===== src/rtl/cubedma_pkg.sv =====
// Shared constants and types for the cube command generator and its
// downstream tinymover command interface.
package cubedma_pkg;

  localparam int CMD_W      = 41;
  localparam int ADDR_LSB   = 0;
  localparam int LEN_LSB    = 32;
  localparam int TAG_BIT    = 40;
  localparam int BEAT_BYTES = 8;
  localparam int MAX_BURST  = 255;
  localparam int BOUNDARY   = 4096;

  typedef enum logic [1:0] {
    IDLE  = 2'd0,
    CALC  = 2'd1,
    ISSUE = 2'd2,
    FIN   = 2'd3
  } state_e;

endpackage


===== src/rtl/cube_cmd_chunk_calc.sv =====
// Burst sizing: largest burst from the current beat that stays within the
// 4 KB page, the AXI burst limit and the beats left in the row.
module cube_cmd_chunk_calc
  import cubedma_pkg::*;
#(
  parameter int CNT_W = 16,
  parameter int LEN_W = 8
) (
  input  logic [8:0]       page_beat,
  input  logic [CNT_W-1:0] beats_left,
  output logic [LEN_W-1:0] chunk
);

  logic [9:0]       to4k_s;
  logic [CNT_W-1:0] cap_s;
  logic [CNT_W-1:0] min_s;

  // to4k is 1..512 beats; clamp to burst limit first, then to the page edge.
  always_comb begin
    to4k_s = 10'd512 - {1'b0, page_beat};
    cap_s  = beats_left;
    min_s  = beats_left;
    if (beats_left > CNT_W'(MAX_BURST)) begin
      cap_s = CNT_W'(MAX_BURST);
    end else begin
      cap_s = beats_left;
    end
    if (cap_s > CNT_W'(to4k_s)) begin
      min_s = CNT_W'(to4k_s);
    end else begin
      min_s = cap_s;
    end
    chunk = LEN_W'(min_s);
  end

endmodule


===== src/rtl/cube_cmd_gen.sv =====
// Walks a strided 2-D cube region and emits one tinymover command per
// AXI-legal burst; tag marks the final command of the job.
module cube_cmd_gen
  import cubedma_pkg::*;
#(
  parameter int ADDR_W     = 32,
  parameter int LEN_W      = 8,
  parameter int BEAT_BYTES = 8,
  parameter int CNT_W      = 16
) (
  input  logic                      clk,
  input  logic                      areset,
  input  logic                      start,
  input  logic [ADDR_W-1:0]         cfg_base_addr,
  input  logic [ADDR_W-1:0]         cfg_row_stride,
  input  logic [CNT_W-1:0]          cfg_num_rows,
  input  logic [CNT_W-1:0]          cfg_row_beats,
  output logic                      busy,
  output logic                      done,
  output logic                      err,
  output logic [1+LEN_W+ADDR_W-1:0] cmd_tdata,
  output logic                      cmd_tvalid,
  input  logic                      cmd_tready
);

  localparam int BEAT_LSB = $clog2(BEAT_BYTES);
  localparam logic [ADDR_W-1:0] ADDR_MASK = ~ADDR_W'(BEAT_BYTES - 1);

  state_e           state_r;
  state_e           state_nxt_s;
  logic [ADDR_W-1:0] row_addr_r;
  logic [ADDR_W-1:0] cur_addr_r;
  logic [ADDR_W-1:0] stride_r;
  logic [CNT_W-1:0]  rows_left_r;
  logic [CNT_W-1:0]  beats_left_r;
  logic [CNT_W-1:0]  row_beats_r;
  logic              reject_r;

  logic [LEN_W-1:0]  chunk_s;
  logic              last_s;
  logic              reject_cfg_s;
  logic              hs_s;
  logic [LEN_W-1:0]  cmd_len_s;
  logic              cmd_tag_s;
  logic [CNT_W-1:0]  beats_after_s;
  logic [ADDR_W-1:0] step_s;
  logic [ADDR_W-1:0] next_row_s;

  cube_cmd_chunk_calc #(
    .CNT_W (CNT_W),
    .LEN_W (LEN_W)
  ) u_chunk (
    .page_beat  (cur_addr_r[11:BEAT_LSB]),
    .beats_left (beats_left_r),
    .chunk      (chunk_s)
  );

  assign reject_cfg_s  = (cfg_num_rows == CNT_W'(0)) || (cfg_row_beats == CNT_W'(0));
  assign last_s        = (rows_left_r == CNT_W'(1)) && (beats_left_r == CNT_W'(chunk_s));
  assign hs_s          = cmd_tvalid && cmd_tready;
  assign cmd_len_s     = cmd_tdata[ADDR_W +: LEN_W];
  assign cmd_tag_s     = cmd_tdata[ADDR_W + LEN_W];
  assign beats_after_s = beats_left_r - CNT_W'(cmd_len_s);
  assign step_s        = ADDR_W'({cmd_len_s, {BEAT_LSB{1'b0}}});
  assign next_row_s    = row_addr_r + stride_r;

  // State register.
  always_ff @(posedge clk or posedge areset) begin
    if (areset) begin
      state_r <= IDLE;
    end else begin
      state_r <= state_nxt_s;
    end
  end

  // Next-state decode.
  always_comb begin
    state_nxt_s = state_r;
    case (state_r)
      IDLE: begin
        if (start) begin
          state_nxt_s = reject_cfg_s ? FIN : CALC;
        end else begin
          state_nxt_s = IDLE;
        end
      end
      CALC:  state_nxt_s = ISSUE;
      ISSUE: begin
        if (hs_s) begin
          state_nxt_s = cmd_tag_s ? FIN : CALC;
        end else begin
          state_nxt_s = ISSUE;
        end
      end
      FIN:     state_nxt_s = IDLE;
      default: state_nxt_s = IDLE;
    endcase
  end

  // Job datapath and registered outputs.
  always_ff @(posedge clk or posedge areset) begin
    if (areset) begin
      row_addr_r   <= ADDR_W'(0);
      cur_addr_r   <= ADDR_W'(0);
      stride_r     <= ADDR_W'(0);
      rows_left_r  <= CNT_W'(0);
      beats_left_r <= CNT_W'(0);
      row_beats_r  <= CNT_W'(0);
      reject_r     <= 1'b0;
      busy         <= 1'b0;
      done         <= 1'b0;
      err          <= 1'b0;
      cmd_tvalid   <= 1'b0;
      cmd_tdata    <= '0;
    end else begin
      done <= 1'b0;
      err  <= 1'b0;
      case (state_r)
        IDLE: begin
          if (start) begin
            row_addr_r   <= cfg_base_addr & ADDR_MASK;
            cur_addr_r   <= cfg_base_addr & ADDR_MASK;
            stride_r     <= cfg_row_stride & ADDR_MASK;
            rows_left_r  <= cfg_num_rows;
            beats_left_r <= cfg_row_beats;
            row_beats_r  <= cfg_row_beats;
            reject_r     <= reject_cfg_s;
            busy         <= ~reject_cfg_s;
          end
        end
        CALC: begin
          cmd_tdata  <= {last_s, chunk_s, cur_addr_r};
          cmd_tvalid <= 1'b1;
        end
        ISSUE: begin
          if (hs_s) begin
            cmd_tvalid <= 1'b0;
            // Row exhausted with more rows to go: restart at the next row.
            if ((beats_after_s == CNT_W'(0)) && (rows_left_r > CNT_W'(1))) begin
              rows_left_r  <= rows_left_r - CNT_W'(1);
              row_addr_r   <= next_row_s;
              cur_addr_r   <= next_row_s;
              beats_left_r <= row_beats_r;
            end else begin
              cur_addr_r   <= cur_addr_r + step_s;
              beats_left_r <= beats_after_s;
            end
          end
        end
        FIN: begin
          done <= 1'b1;
          err  <= reject_r;
          busy <= 1'b0;
        end
        default: busy <= 1'b0;
      endcase
    end
  end

endmodule


===== config.mk =====
export PLATFORM = asap7
export DESIGN_NAME = cube_cmd_gen
export DESIGN_NICKNAME = d
export VERILOG_FILES = /design/src/rtl/cubedma_pkg.sv /design/src/rtl/cube_cmd_chunk_calc.sv /design/src/rtl/cube_cmd_gen.sv
export SDC_FILE = /design/constraint.sdc
export NUM_CORES = 1
export LEC_CHECK = 0
export ABC_AREA = 1
export BUFFER_PORTS_ARGS = -buffer_cell BUFx2_ASAP7_75t_R
export CAP_MARGIN = 10
export CORE_MARGIN = 1.5
export CORE_UTILIZATION = 50
export CORNER = TC
export CTS_CLUSTER_DIAMETER = 40
export DETAILED_ROUTE_END_ITERATION = 6
export PLACE_DENSITY_LB_ADDON = 0.08
export SLEW_MARGIN = 25
export SYNTH_ARGS = -nofsm -noshare
export SYNTH_HDL_FRONTEND = slang
export SYNTH_SLANG_ARGS = --single-unit

===== constraint.sdc =====
# times in ps, capacitances in fF
create_clock -name clk -period 570 [get_ports clk]
set_input_delay 114 -clock clk [delete_from_list [all_inputs] [get_ports clk]]
set_output_delay 114 -clock clk [all_outputs]
set_load 0.5 [all_outputs]

### Word-level counts from Yosys, hierarchy flattened

Cells that the tools add are included.

* memory bits (writable): 0
* ROM bits: 0
* bits in latches: 0
* memories: 0
* register bits: 189

* order comparisons: 3
* reduce and logical (&&, ||, !) cells: 16
* bitwise operators: 1
* mux-type cells: 28
* shifts and indexed selects: 0
* multiply operators: 0
* $add $sub $neg: 5
* equality and inequality tests: 8
* divide/modulo/power cells: 0

Operators with widths (number)
* two-way mux 32 bit: 5
* case mux 32 bit (2 select lines): 2
* two-way mux 16 bit: 7
* case mux 16 bit (2 select lines): 2
* zero test 16 bit: 3
* adder 32 x 11 -> 32 bit: 1
* adder 32 bit: 1
* == test 16 x 1 -> 1 bit, second input constant: 1
* == test 16 x 8 -> 1 bit: 1
* > comparator 16 x 1 -> 1 bit, second input constant: 1
* > comparator 16 x 10 -> 1 bit: 1
* > comparator 16 x 8 -> 1 bit, second input constant: 1
* subtractor 16 x 1 -> 16 bit, second input constant: 1
* subtractor 16 x 8 -> 16 bit: 1
* subtractor 10 x 9 -> 10 bit, first input constant: 1
* two-way mux 2 bit: 4
* two-way mux 8 bit: 1
* case mux 2 bit (4 select lines): 1
* inequality test 2 bit, second input constant: 3
* AND reduction 2 bit: 3
* nonzero test 2 bit: 3
* == test 2 bit, second input constant: 2
* two-way mux 1 bit: 4
* case mux 1 bit (2 select lines): 2
* other kinds (7): 9

### Logic depth before layout (Yosys ltp)

Gate-level depths: netlist (run 1).

* depth in word-level cells: 6
* depth in mapped cells: 21

### Hierarchy

Synthesis (run 1) repeated with hierarchy kept, for this count alone.

* cells, all modules: 1777
* area total of the unflattened synthesis: 221.237 um^2

Modules (own cells, without submodules)
* cube_cmd_gen: sequential area each 68.234 um^2, cells each 1631, times used 1, area each 205.024 um^2
* cube_cmd_chunk_calc: sequential area each 0.000 um^2, cells each 146, times used 1, area each 16.213 um^2

### Worst setup path after synthesis (run 1)

No wires, ideal clock.

* path kind: register to register
* start: reg beats_left_r[0]
* end: reg rows_left_r[11]
* path buffers: 2
* slack: 99.2 ps
* period minus slack after synthesis: 470.8 ps
* arrival: 447.8 ps
* stages on the path, launching flop included: 21
* cell sequence: DFFASRHQNx1 INVx1 NOR2x1 INVx1 FAx1 INVx1 NAND2x1 AOI21x1 AOI21x1 NOR2x1 OAI21x1 XNOR2x2 NOR2x1 NAND3x2 INVx2 NAND2x2 NAND2x2 NAND2x2 BUFx6f BUFx12f OAI21x1

* word-level cells in the longest chain between the ends: 5

RTL lines
* start, declared: line cube_cmd_gen.sv:35 `logic [CNT_W-1:0] beats_left_r;`
* start signal, assigned: line cube_cmd_gen.sv:125 `beats_left_r <= cfg_row_beats;`
* start signal, assigned: line cube_cmd_gen.sv:143 `beats_left_r <= row_beats_r;`
* start signal, assigned: line cube_cmd_gen.sv:146 `beats_left_r <= beats_after_s;`
* subtractor 16 x 8 -> 16 bit: line cube_cmd_gen.sv:63 `assign beats_after_s = beats_left_r - CNT_W'(cmd_len_s);`
* zero test 16 bit: line cube_cmd_gen.sv:139 `if ((beats_after_s == CNT_W'(0)) && (rows_left_r > CNT_W'(1))) begin`
* logical AND 1 bit: line cube_cmd_gen.sv:139
* inequality test 2 bit (no source line)
* AND reduction 4 bit (no source line)
* end signal, assigned: line cube_cmd_gen.sv:124 `rows_left_r <= cfg_num_rows;`
* end signal, assigned: line cube_cmd_gen.sv:140 `rows_left_r <= rows_left_r - CNT_W'(1);`
* end, declared: line cube_cmd_gen.sv:34 `logic [CNT_W-1:0] rows_left_r;`

Every way passes these cells.
A chain may end at the register's enable or synchronous reset.

### Final worst setup path (run 1)

* start: reg cmd_tdata[35]
* end: reg row_addr_r[17]

* word-level cells in the longest chain between the ends: 5

RTL lines
* start, declared: line cube_cmd_gen.sv:21 `output logic [1+LEN_W+ADDR_W-1:0] cmd_tdata,`
* start signal, assigned: line cube_cmd_gen.sv:132 `cmd_tdata <= {last_s, chunk_s, cur_addr_r};`
* subtractor 16 x 8 -> 16 bit: line cube_cmd_gen.sv:63
* zero test 16 bit: line cube_cmd_gen.sv:139
* logical AND 1 bit: line cube_cmd_gen.sv:139
* inequality test 2 bit (no source line)
* AND reduction 4 bit (no source line)
* end signal, assigned: line cube_cmd_gen.sv:121 `row_addr_r <= cfg_base_addr & ADDR_MASK;`
* end signal, assigned: line cube_cmd_gen.sv:141 `row_addr_r <= next_row_s;`
* end, declared: line cube_cmd_gen.sv:31 `logic [ADDR_W-1:0] row_addr_r;`

Every way passes these cells.

==> results of run 1 <==
-- kinds of logic after synthesis --
kind of cell | after synthesis | share of synthesized area [%]
AOI/OAI and AO/OA | 477 | 24.51
xor gates and xnor gates | 95 | 7.411
adders and majority gates | 7 | 0.5886
buffers and inverters | 263 | 7.184
DFF | 180 | 33.19
other | 2 | 0.04255
and+or+nand+nor | 588 | 27.08
-- per-stage QoR --
stage	hold WS [ps]	cell area, µm²
floorplan	56.27	213.5
global placement	58.15	224.2
detailed placement	58.76	224.2
CTS	35.49	229.3
global route	35.06	230.2
finish	40.54	230.2
-- registers in the layout (all words and copies together) (netlist names), 2 cells and up --
| signal | count |
|---|---|
| beats_left_r | 16 |
| row_beats_r | 16 |
| stride_r | 29 |
| row_addr_r | 29 |
| cur_addr_r | 29 |
| cmd_tdata | 38 |
| rows_left_r | 16 |
| state_r | 2 |
-- report_power, final --
part	internal, mW	leakage [nW]	total [mW]	switching, mW
Combinational	1.06	113	2.34	1.29
Clock	0.160	7.26	0.309	0.149
Sequential	0.649	31.8	0.870	0.221
-- critical path, cell delays in order (launching register included) --
cell and delay, ps:
DFFASRHQNx1 94, INVx3 22, NOR2x1 18, OA21x2 31
AOI21x1 15, OAI21x1 27, AOI21x1 34, NAND2x1 15
XOR2x2 43, NOR2x1 19, NAND2x2 21, NOR2x2 18
NOR2x2 15, BUFx6f 45, NOR2x1 43, AOI21x1 22
-- layer usage --
| layer | vias to the layer above | track usage, % | part of all wire [%] |
|---|---|---|---|
| M1 | 5588 | - | - |
| M3 | 799 | 19.87 | 46 |
| M6 | 0 | 0 | 0 |
| M7 | - | 0 | 0 |
| M2 | 8235 | 26.20 | 41 |
| M5 | 0 | 2.501 | 2.8 |
| M4 | 97 | 2.783 | 9.8 |
-- layout make-up --
cell class,instances,area share [%]
multi-input cells,1167,53.22
flip-flops and latches,180,29.64
repair buffers,163,5.897
inverters,186,3.668
tie cells,183,3.478
well taps,148,1.875
clock buffers,23,1.856
clock inverters,9,0.3611
-- worst paths after layout --
check | startpoint | end
worst min-delay path | areset | cur_addr_r[18]
min in group clk | cfg_row_stride[27] | stride_r[27]
worst min register to register | reject_r | err
worst max-delay path | cmd_tdata[35] | row_addr_r[17]
max in group asynchronous | areset | row_addr_r[25]
worst max register to register | cmd_tdata[35] | row_addr_r[17]
-- cell usage in the layout (no fill, tap or decap), types with 5 or more instances in the layout --
cell type	count
AND2x2	104
AND3x1	27
AND4x1	5
AO21x1	169
AO22x1	9
AOI21x1	104
BUFx10	19
BUFx2	137
BUFx3	17
BUFx6f	8
DFFASRHQNx1	180
INVx1	174
INVx2	7
INVx3	5
NAND2x1	135
NAND2x2	8
NAND3x1	22
NOR2x1	235
NOR3x1	21
OA211x2	7
OA21x2	63
OAI21x1	112
OR3x1	17
OR4x1	6
TIEHIx1	180
XNOR2x2	22
XOR2x2	73
==> flow_metrics.py, run 1 <==
metrics = {
    "run_status": {
        "status": "finished, final reports clean",
    },
    "synthesis": {
        "netlist_area_um2": 205.6,
        "ys_seq_area_share_pct": 33.19,
        "synthCells": 1612,
        "async_flop_share_pct": 100.0,
        "synth_cell_types": 42,
        "ys.flop_type": "DFFASRHQNx1",
        "ys_seq_elements": 180,
        "ys_warn_count": 1,
        "ys_top_cells_by_count": "NOR2x1 (235), DFFASRHQNx1 (180), INVx1 (176), AO21x1 (169), NAND2x1 (135)",
        "synth_top_area_share_pct": 33.19,
        "synthMostInstantiatedCell": "NOR2x1",
        "synth_area_leaders": "DFFASRHQNx1 (33%), NOR2x1 (10%), AO21x1 (7.2%)",
        "yosysTopAreaCell": "DFFASRHQNx1",
        "syn_area_per_cell_um2": 0.1275,
    },
    "critical_path": {
        "r2r_slack_ps": 50,
        "cp_data_required_time_ps": 637,
        "reg2regPathDepth": 15,
        "arrival_ps": 587,
        "crit_path_end_kind": "register",
        "crit_fanout": 40,
        "worstSetupPathType": "register to register",
        "worst_setup_path_start_kind": "register",
    },
    "route": {
        "routed_wl_mm": 4.651,
        "wl_per_cell_um": 2.259,
        "drtAntennaViolNets": 0,
        "wl_m2_mm": 1.909,
        "drt_iter0_drc": 291,
        "drt-pass1-iter-count": 4,
        "viasPerCell": 7.149,
        "m4RoutedLength_um": 454,
        "drc": 0,
        "wl_m3_mm": 2.156,
        "vias": 14719,
    },
    "min_path": {
        "holdCritPathClass": "input port to async pin",
    },
    "pwr": {
        "power_per_cell_area_mw_per_mm2": 15310,
        "p_leak_nw": 152.5,
        "peakVddDrop_v": 0.003703,
        "power_mw": 3.524,
    },
    "floorplanning": {
        "die_area_um2": 541.8,
        "ios": 145,
        "dieHeight_um": 23.28,
        "die_w_um": 23.28,
        "coreArea_um2": 404.6,
        "start_util_pct": 50.81,
        "rows": 74,
    },
    "placed_design": {
        "portBuffers": 135,
        "dp_hpwl_mm": 3.575,
        "place.gp.congestion": 0.5977,
        "place_inst": 2025,
        "dp_slack_ps": 50.36,
    },
    "finish": {
        "drive_above_1_share_pct": 25.85,
        "nFillCells": 2355,
        "nets": 2002,
        "antennaDiodeCount": 0,
        "syn_to_final_growth_pct": 11.96,
        "multi_input_area_um2": 122.5,
        "final_cells": 2059,
        "final_util_pct": 56.89,
        "seqCellArea_um2": 68.23,
    },
    "sta": {
        "tns_ps": 0,
        "layout_setup_ws_ps": 49.55,
        "worstMarginPinSlew_ps": 213.3,
        "slew_headroom_pct": 33.35,
        "drv_slew": 0,
        "hold_viol": 0,
        "fmax_mhz": 1921,
        "timing.final.crit_share_pct": 91.31,
        "min_period_ps": 520.5,
        "grt_setup_unrepaired": "false",
        "fin_worst_skew_ps": 6.611,
        "setup_viol": 0,
    },
    "clock_network": {
        "postCtsHoldBufs": 0,
        "cts_sinks": 180,
        "clk_latency_ps": 89,
        "htreeDepth": 4,
        "clock_path_buffers": 2,
        "cts_setup_buffers": 0,
        "cts_made_buffers": 17,
        "path_clk_slew_ps": 18,
        "cts-root-buf": "BUFx4",
        "cts_tree": "done",
        "cts_resized": 0,
    },
    "flow_run": {
        "drv_cap": 0,
    },
    "grt": {
        "grt_pass1_vias": 13370,
        "grt_use_total_pct": 10.45,
        "grt_pass1_wl_mm": 7.170,
        "grt_start_max_net_pins": 94,
        "grt-ovfl-total": 0,
    },
}
No activity file was read; power rests on OpenSTA's default activity.
==> inputs of run 2 (changes only) <==
CORE_MARGIN = not set   (was 1.5)
PLACE_DENSITY = 0.73   (was not set)
PLACE_DENSITY_LB_ADDON = not set   (was 0.08)
==> flow_metrics.py, run 2 (synthesis results as in run 1) <==
metrics = {
    "route": {
        "wl_per_cell_um": 2.202,
        "vias": 14831,
        "drtAntennaViolNets": 0,
        "drc": 0,
        "drt-pass1-iter-count": 4,
        "routed_wl_mm": 4.528,
        "viasPerCell": 7.214,
        "drt_iter0_drc": 320,
    },
    "grt": {
        "grt_pass1_wl_mm": 7.060,
        "grt-busiest-layer": "M2",
        "use_m4_pct": 2.370,
        "use_m3_pct": 21.48,
        "grt_pass1_vias": 13465,
        "grt_start_max_net_pins": 101,
        "grt-ovfl-total": 0,
        "use_m2_pct": 27.44,
        "grt_use_total_pct": 11.03,
    },
    "finish": {
        "nFillCells": 2231,
        "antennaDiodeCount": 0,
        "top_register": "cmd_tdata",
        "final_cell_mix": "NOR2x1 (235), DFFASRHQNx1 (180), TIEHIx1 (180), INVx1 (174), AO21x1 (169)",
        "final_cells": 2056,
        "largest_register_ffs": 38,
        "syn_to_final_growth_pct": 11.81,
        "layout_commonest_cell": "NOR2x1",
        "nets": 2000,
        "final_util_pct": 56.82,
        "drive_above_1_share_pct": 25.73,
    },
    "placed_design": {
        "place.gp.congestion": 0.5922,
        "place_inst": 2022,
        "portBuffers": 135,
        "dp_hpwl_mm": 3.475,
    },
    "pwr": {
        "power_per_cell_area_mw_per_mm2": 15350,
        "peakVddDrop_v": 0.004332,
        "p_leak_nw": 152.3,
    },
    "critical_path": {
        "reg2regPathDepth": 17,
        "crit_chain": "INVx5 -> FAx1 -> INVx1 -> NAND2x1 -> AOI21x1 -> AOI21x1 -> NOR2x1 -> OAI21x1 -> XNOR2x2 -> NOR2x1 -> NAND3x2 -> INVx2 -> NAND2x2 -> NAND2x2 -> NAND2x2 -> BUFx6f -> OAI21x1",
        "rr_startpoint": "beats_left_r[1]",
        "crit_fanout": 21,
        "crit_path_end_kind": "register",
        "worstSetupPathType": "register to register",
        "worst_setup_path_start_kind": "register",
        "crit_end": "rows_left_r[6]",
        "r2r-end": "rows_left_r[6]",
        "crit_top_cell": "NAND2x2",
        "crit_start": "beats_left_r[1]",
        "r2r_slack_ps": 47,
        "cpMaxStageDelayCell": "DFFASRHQNx1",
        "cp_data_required_time_ps": 635,
        "path_depth": 17,
        "arrival_ps": 588,
        "cpPeakStageDelay_ps": 90,
        "critPathTopFamily": "simple AND/OR/NAND/NOR gates",
        "crit_buf_inv": 4,
    },
    "sta": {
        "holdWs_ps": 41.76,
        "timing.final.crit_share_pct": 91.70,
        "fmax_mhz": 1913,
        "min_period_ps": 522.7,
        "slew_headroom_pct": 33.72,
        "hold_viol": 0,
        "drv_slew": 0,
        "tns_ps": 0,
        "grt_setup_unrepaired": "false",
        "setup_viol": 0,
        "fin_worst_skew_ps": 8.064,
        "worstMarginPinSlew_ps": 212.1,
    },
    "floorplanning": {
        "ios": 145,
        "coreArea_um2": 404.6,
        "start_util_pct": 50.81,
        "die_w_um": 22.28,
        "dieHeight_um": 22.28,
        "die_area_um2": 496.3,
        "rows": 74,
    },
    "clock_network": {
        "cts_tree": "done",
        "cts-root-buf": "BUFx4",
        "htreeDepth": 4,
        "cts_setup_buffers": 0,
        "cts_resized": 0,
        "path_clk_slew_ps": 20,
        "cts_sinks": 180,
        "clock_path_buffers": 2,
        "postCtsHoldBufs": 0,
        "clk_latency_ps": 91,
        "cts_made_buffers": 17,
    },
    "min_path": {
        "holdCritPathClass": "input port to register",
    },
    "flow_run": {
        "drv_cap": 0,
    },
    "run_status": {
        "status": "finished, final reports clean",
    },
}
==> run 2: cell types whose count changed in the layout (fill, tap and decap cells not counted) <==
cell / delta
BUFx6f: -3
BUFx16f: +2
BUFx2: -1
BUFx24: -1
INVx4: -1
INVx5: +1
==> run 2: worst min path at each step <==
stage | slack [ps] | from | depth (start not counted) | to
after detailed placement | 58 | reject_r | 1 | reject_r
final | 42 | cfg_row_stride[26] | 2 | stride_r[26]
after global routing | 35 | cfg_row_stride[4] | 2 | stride_r[4]
after global placement | 58 | reject_r | 1 | reject_r
after floorplan | 56 | cmd_tvalid | 1 | cmd_tvalid
after CTS | 40 | cfg_row_stride[11] | 2 | stride_r[11]
==> run 2: power by group <==
group | total, mW | internal (mW) | switching (mW)
Combinational | 2.34 | 1.06 | 1.28
Clock | 0.307 | 0.159 | 0.148
Sequential | 0.879 | 0.649 | 0.230
==> run 2: routing by layer <==
metal	wire, µm	vias up
M1	-	5583
M2	1783	8250
M3	2170	892
M4	446	106
M5	127	0
M6	0	0
M7	0	-
==> run 2: worst register-to-register path, stage delays in order, from the launching register on <==
cell	delay, ps
DFFASRHQNx1	90
INVx5	21
FAx1	26
INVx1	21
NAND2x1	19
AOI21x1	15
AOI21x1	21
NOR2x1	18
OAI21x1	17
XNOR2x2	44
NOR2x1	22
NAND3x2	19
INVx2	14
NAND2x2	29
NAND2x2	33
NAND2x2	20
BUFx6f	32
OAI21x1	40
==> run 2: through the flow <==
step           power [mW]  setup slack [ps]  area, µm²
2_1_floorplan       2.939             99.20      213.5
3_3_place_gp        3.180             63.25      223.8
6_report            3.529             47.31      229.9
3_5_place_dp        3.204             55.97      223.8
5_1_grt             3.665             29.03      229.9
4_1_cts             3.513             54.92      228.8
==> run 2: cell type report <==
cell class / count / area [µm²] / area share (%)
clock buffer: 22 / 4.199 / 1.827
clock inverter: 9 / 0.8456 / 0.3679
inverter: 186 / 8.442 / 3.672
multi-input combinational: 1167 / 122.5 / 53.29
sequential: 180 / 68.23 / 29.68
tap: 148 / 4.316 / 1.877
tie: 183 / 8.004 / 3.482
timing repair buffer: 161 / 13.34 / 5.803
==> inputs of run 3 (changes only) <==
CORE_UTILIZATION = 25   (was 50)
PLACE_DENSITY = not set   (was 0.73)
==> flow_metrics.py, run 3 (synthesis results as in run 1) <==
metrics = {
    "run_status": {
        "status": "finished, final reports clean",
    },
    "pwr": {
        "p_seq_share_pct": 24.0,
        "power_frac_clock_pct": 11.3,
        "p_sw_share_pct": 47.20,
        "comb_power_share_pct": 64.7,
        "p_switching_mw": 1.721,
        "peakVddDrop_v": 0.003649,
        "power_per_cell_area_mw_per_mm2": 15440,
        "power_mw": 3.647,
        "p_leak_nw": 155.5,
        "p_int_mw": 1.925,
    },
    "sta": {
        "min_period_ps": 514.7,
        "hold_viol": 0,
        "fin_worst_skew_ps": 17.08,
        "holdWs_ps": 33.00,
        "timing.final.crit_share_pct": 90.30,
        "setup_viol": 0,
        "drv_slew": 0,
        "grt_setup_unrepaired": "false",
        "worstMarginPinSlew_ps": 239.2,
        "slew_headroom_pct": 25.24,
        "tns_ps": 0,
        "fmax_mhz": 1943,
    },
    "grt": {
        "grt_pass1_vias": 13452,
        "grt_use_total_pct": 6.690,
        "grt-ovfl-total": 0,
        "grt_start_max_net_pins": 95,
        "grt_pass1_wl_mm": 7.744,
    },
    "critical_path": {
        "worstSetupPathType": "register to register",
        "cpPeakStageDelay_ps": 85,
        "worst_setup_path_start_kind": "register",
        "reg2regPathDepth": 17,
        "critPathTopFamily": "simple AND/OR/NAND/NOR gates",
        "cpMaxStageDelayCell": "DFFASRHQNx1",
        "crit_top_cell": "NOR2x1",
        "arrival_ps": 575,
        "crit_path_end_kind": "register",
        "r2r_slack_ps": 55,
        "crit_chain": "NAND2x1 -> NOR2x1 -> NAND2x2 -> NOR2x1 -> INVx1 -> AOI21x1 -> NOR2x1 -> AOI21x1 -> NAND3x1 -> NAND2x1 -> NAND2x2 -> INVx2 -> NAND2x1 -> NOR2x1 -> NOR2x1 -> NAND2x1 -> OAI21x1",
        "cp_data_required_time_ps": 630,
        "r2r-end": "cmd_tdata[40]",
        "crit_fanout": 13,
        "crit_buf_inv": 2,
        "rr_startpoint": "beats_left_r[13]",
    },
    "finish": {
        "top_register": "cmd_tdata",
        "antennaDiodeCount": 0,
        "drive_above_1_share_pct": 25.89,
        "largest_register_ffs": 38,
        "layout_commonest_cell": "NOR2x1",
        "nFillCells": 3755,
        "final_cell_mix": "NOR2x1 (235), DFFASRHQNx1 (180), TIEHIx1 (180), INVx1 (174), AO21x1 (169)",
        "nets": 2003,
        "stdcell_area_um2": 236.1,
        "final_util_pct": 29.10,
        "syn_to_final_growth_pct": 14.84,
    },
    "floorplanning": {
        "start_util_pct": 25.34,
        "die_area_um2": 941.0,
        "ios": 145,
        "dieHeight_um": 30.68,
        "rows": 105,
        "coreArea_um2": 811.4,
        "die_w_um": 30.68,
    },
    "placed_design": {
        "place.gp.congestion": 0.6049,
        "portBuffers": 135,
        "dp_hpwl_mm": 4.087,
        "placed_area_um2": 228.0,
    },
    "clock_network": {
        "cts-root-buf": "BUFx8",
        "cts_tree": "done",
        "cts_resized": 0,
        "clock_path_buffers": 2,
        "postCtsHoldBufs": 0,
        "cts_sinks": 180,
        "clk_latency_ps": 93,
        "cts_setup_buffers": 0,
        "htreeDepth": 4,
        "cts_made_buffers": 17,
        "path_clk_slew_ps": 15,
    },
    "route": {
        "wl_per_cell_um": 2.365,
        "viasPerCell": 6.785,
        "vias": 14758,
        "drt_iter0_drc": 283,
        "drtAntennaViolNets": 0,
        "wl_m2_mm": 2.194,
        "wl_m3_mm": 2.419,
        "m4RoutedLength_um": 405,
        "routed_wl_mm": 5.144,
        "drc": 0,
        "drt-pass1-iter-count": 6,
    },
    "flow_run": {
        "drv_cap": 0,
    },
    "min_path": {
        "holdCritPathClass": "input port to async pin",
    },
}
-- run 3: power by group through the flow --
stage	Sequential [mW]	Clock, mW	Combinational, mW
finish	0.876	0.411	2.36
global route	0.894	0.429	2.48
CTS	0.879	0.417	2.36
detailed placement	0.886	0	2.36
global placement	0.883	0	2.34
floorplan	0.826	0	2.11
-- run 3: how the worst max path moves through the flow --
stage	to	slack (ps)	depth (start not counted)	from
final	cmd_tdata[40]	55	17	beats_left_r[13]
after global routing	rows_left_r[10]	38	17	beats_left_r[1]
after CTS	cur_addr_r[20]	60	15	cmd_tdata[38]
after detailed placement	rows_left_r[4]	60	17	beats_left_r[1]
after global placement	rows_left_r[4]	61	17	beats_left_r[1]
after floorplan	rows_left_r[11]	99	20	beats_left_r[0]
-- run 3: per-stage QoR --
step | setup slack, ps | cells
floorplan | 99.20 | 1793
global placement | 60.74 | 2143
detailed placement | 59.50 | 2143
CTS | 60.31 | 2175
global route | 38.17 | 2175
finish | 55.29 | 2175
-- run 3: cell type report --
type | count | area [µm²] | share of cell area [%]
tap | 263 | 7.669 | 3.248
inverter | 186 | 8.442 | 3.575
timing repair buffer | 164 | 13.14 | 5.564
sequential | 180 | 68.23 | 28.90
multi-input combinational | 1167 | 122.5 | 51.88
clock inverter | 15 | 2.814 | 1.192
clock buffer | 17 | 5.307 | 2.248
tie | 183 | 8.004 | 3.390
-- run 3: metal layers --
layer  share of wire, %  track usage [%]  up-vias
M7                    0                0        -
M6                    0                0        0
M5                  2.4            1.465        0
M4                  7.9            2.115      106
M3                   47            12.78      675
M2                   43            16.35     8386
M1                    -                -     5591
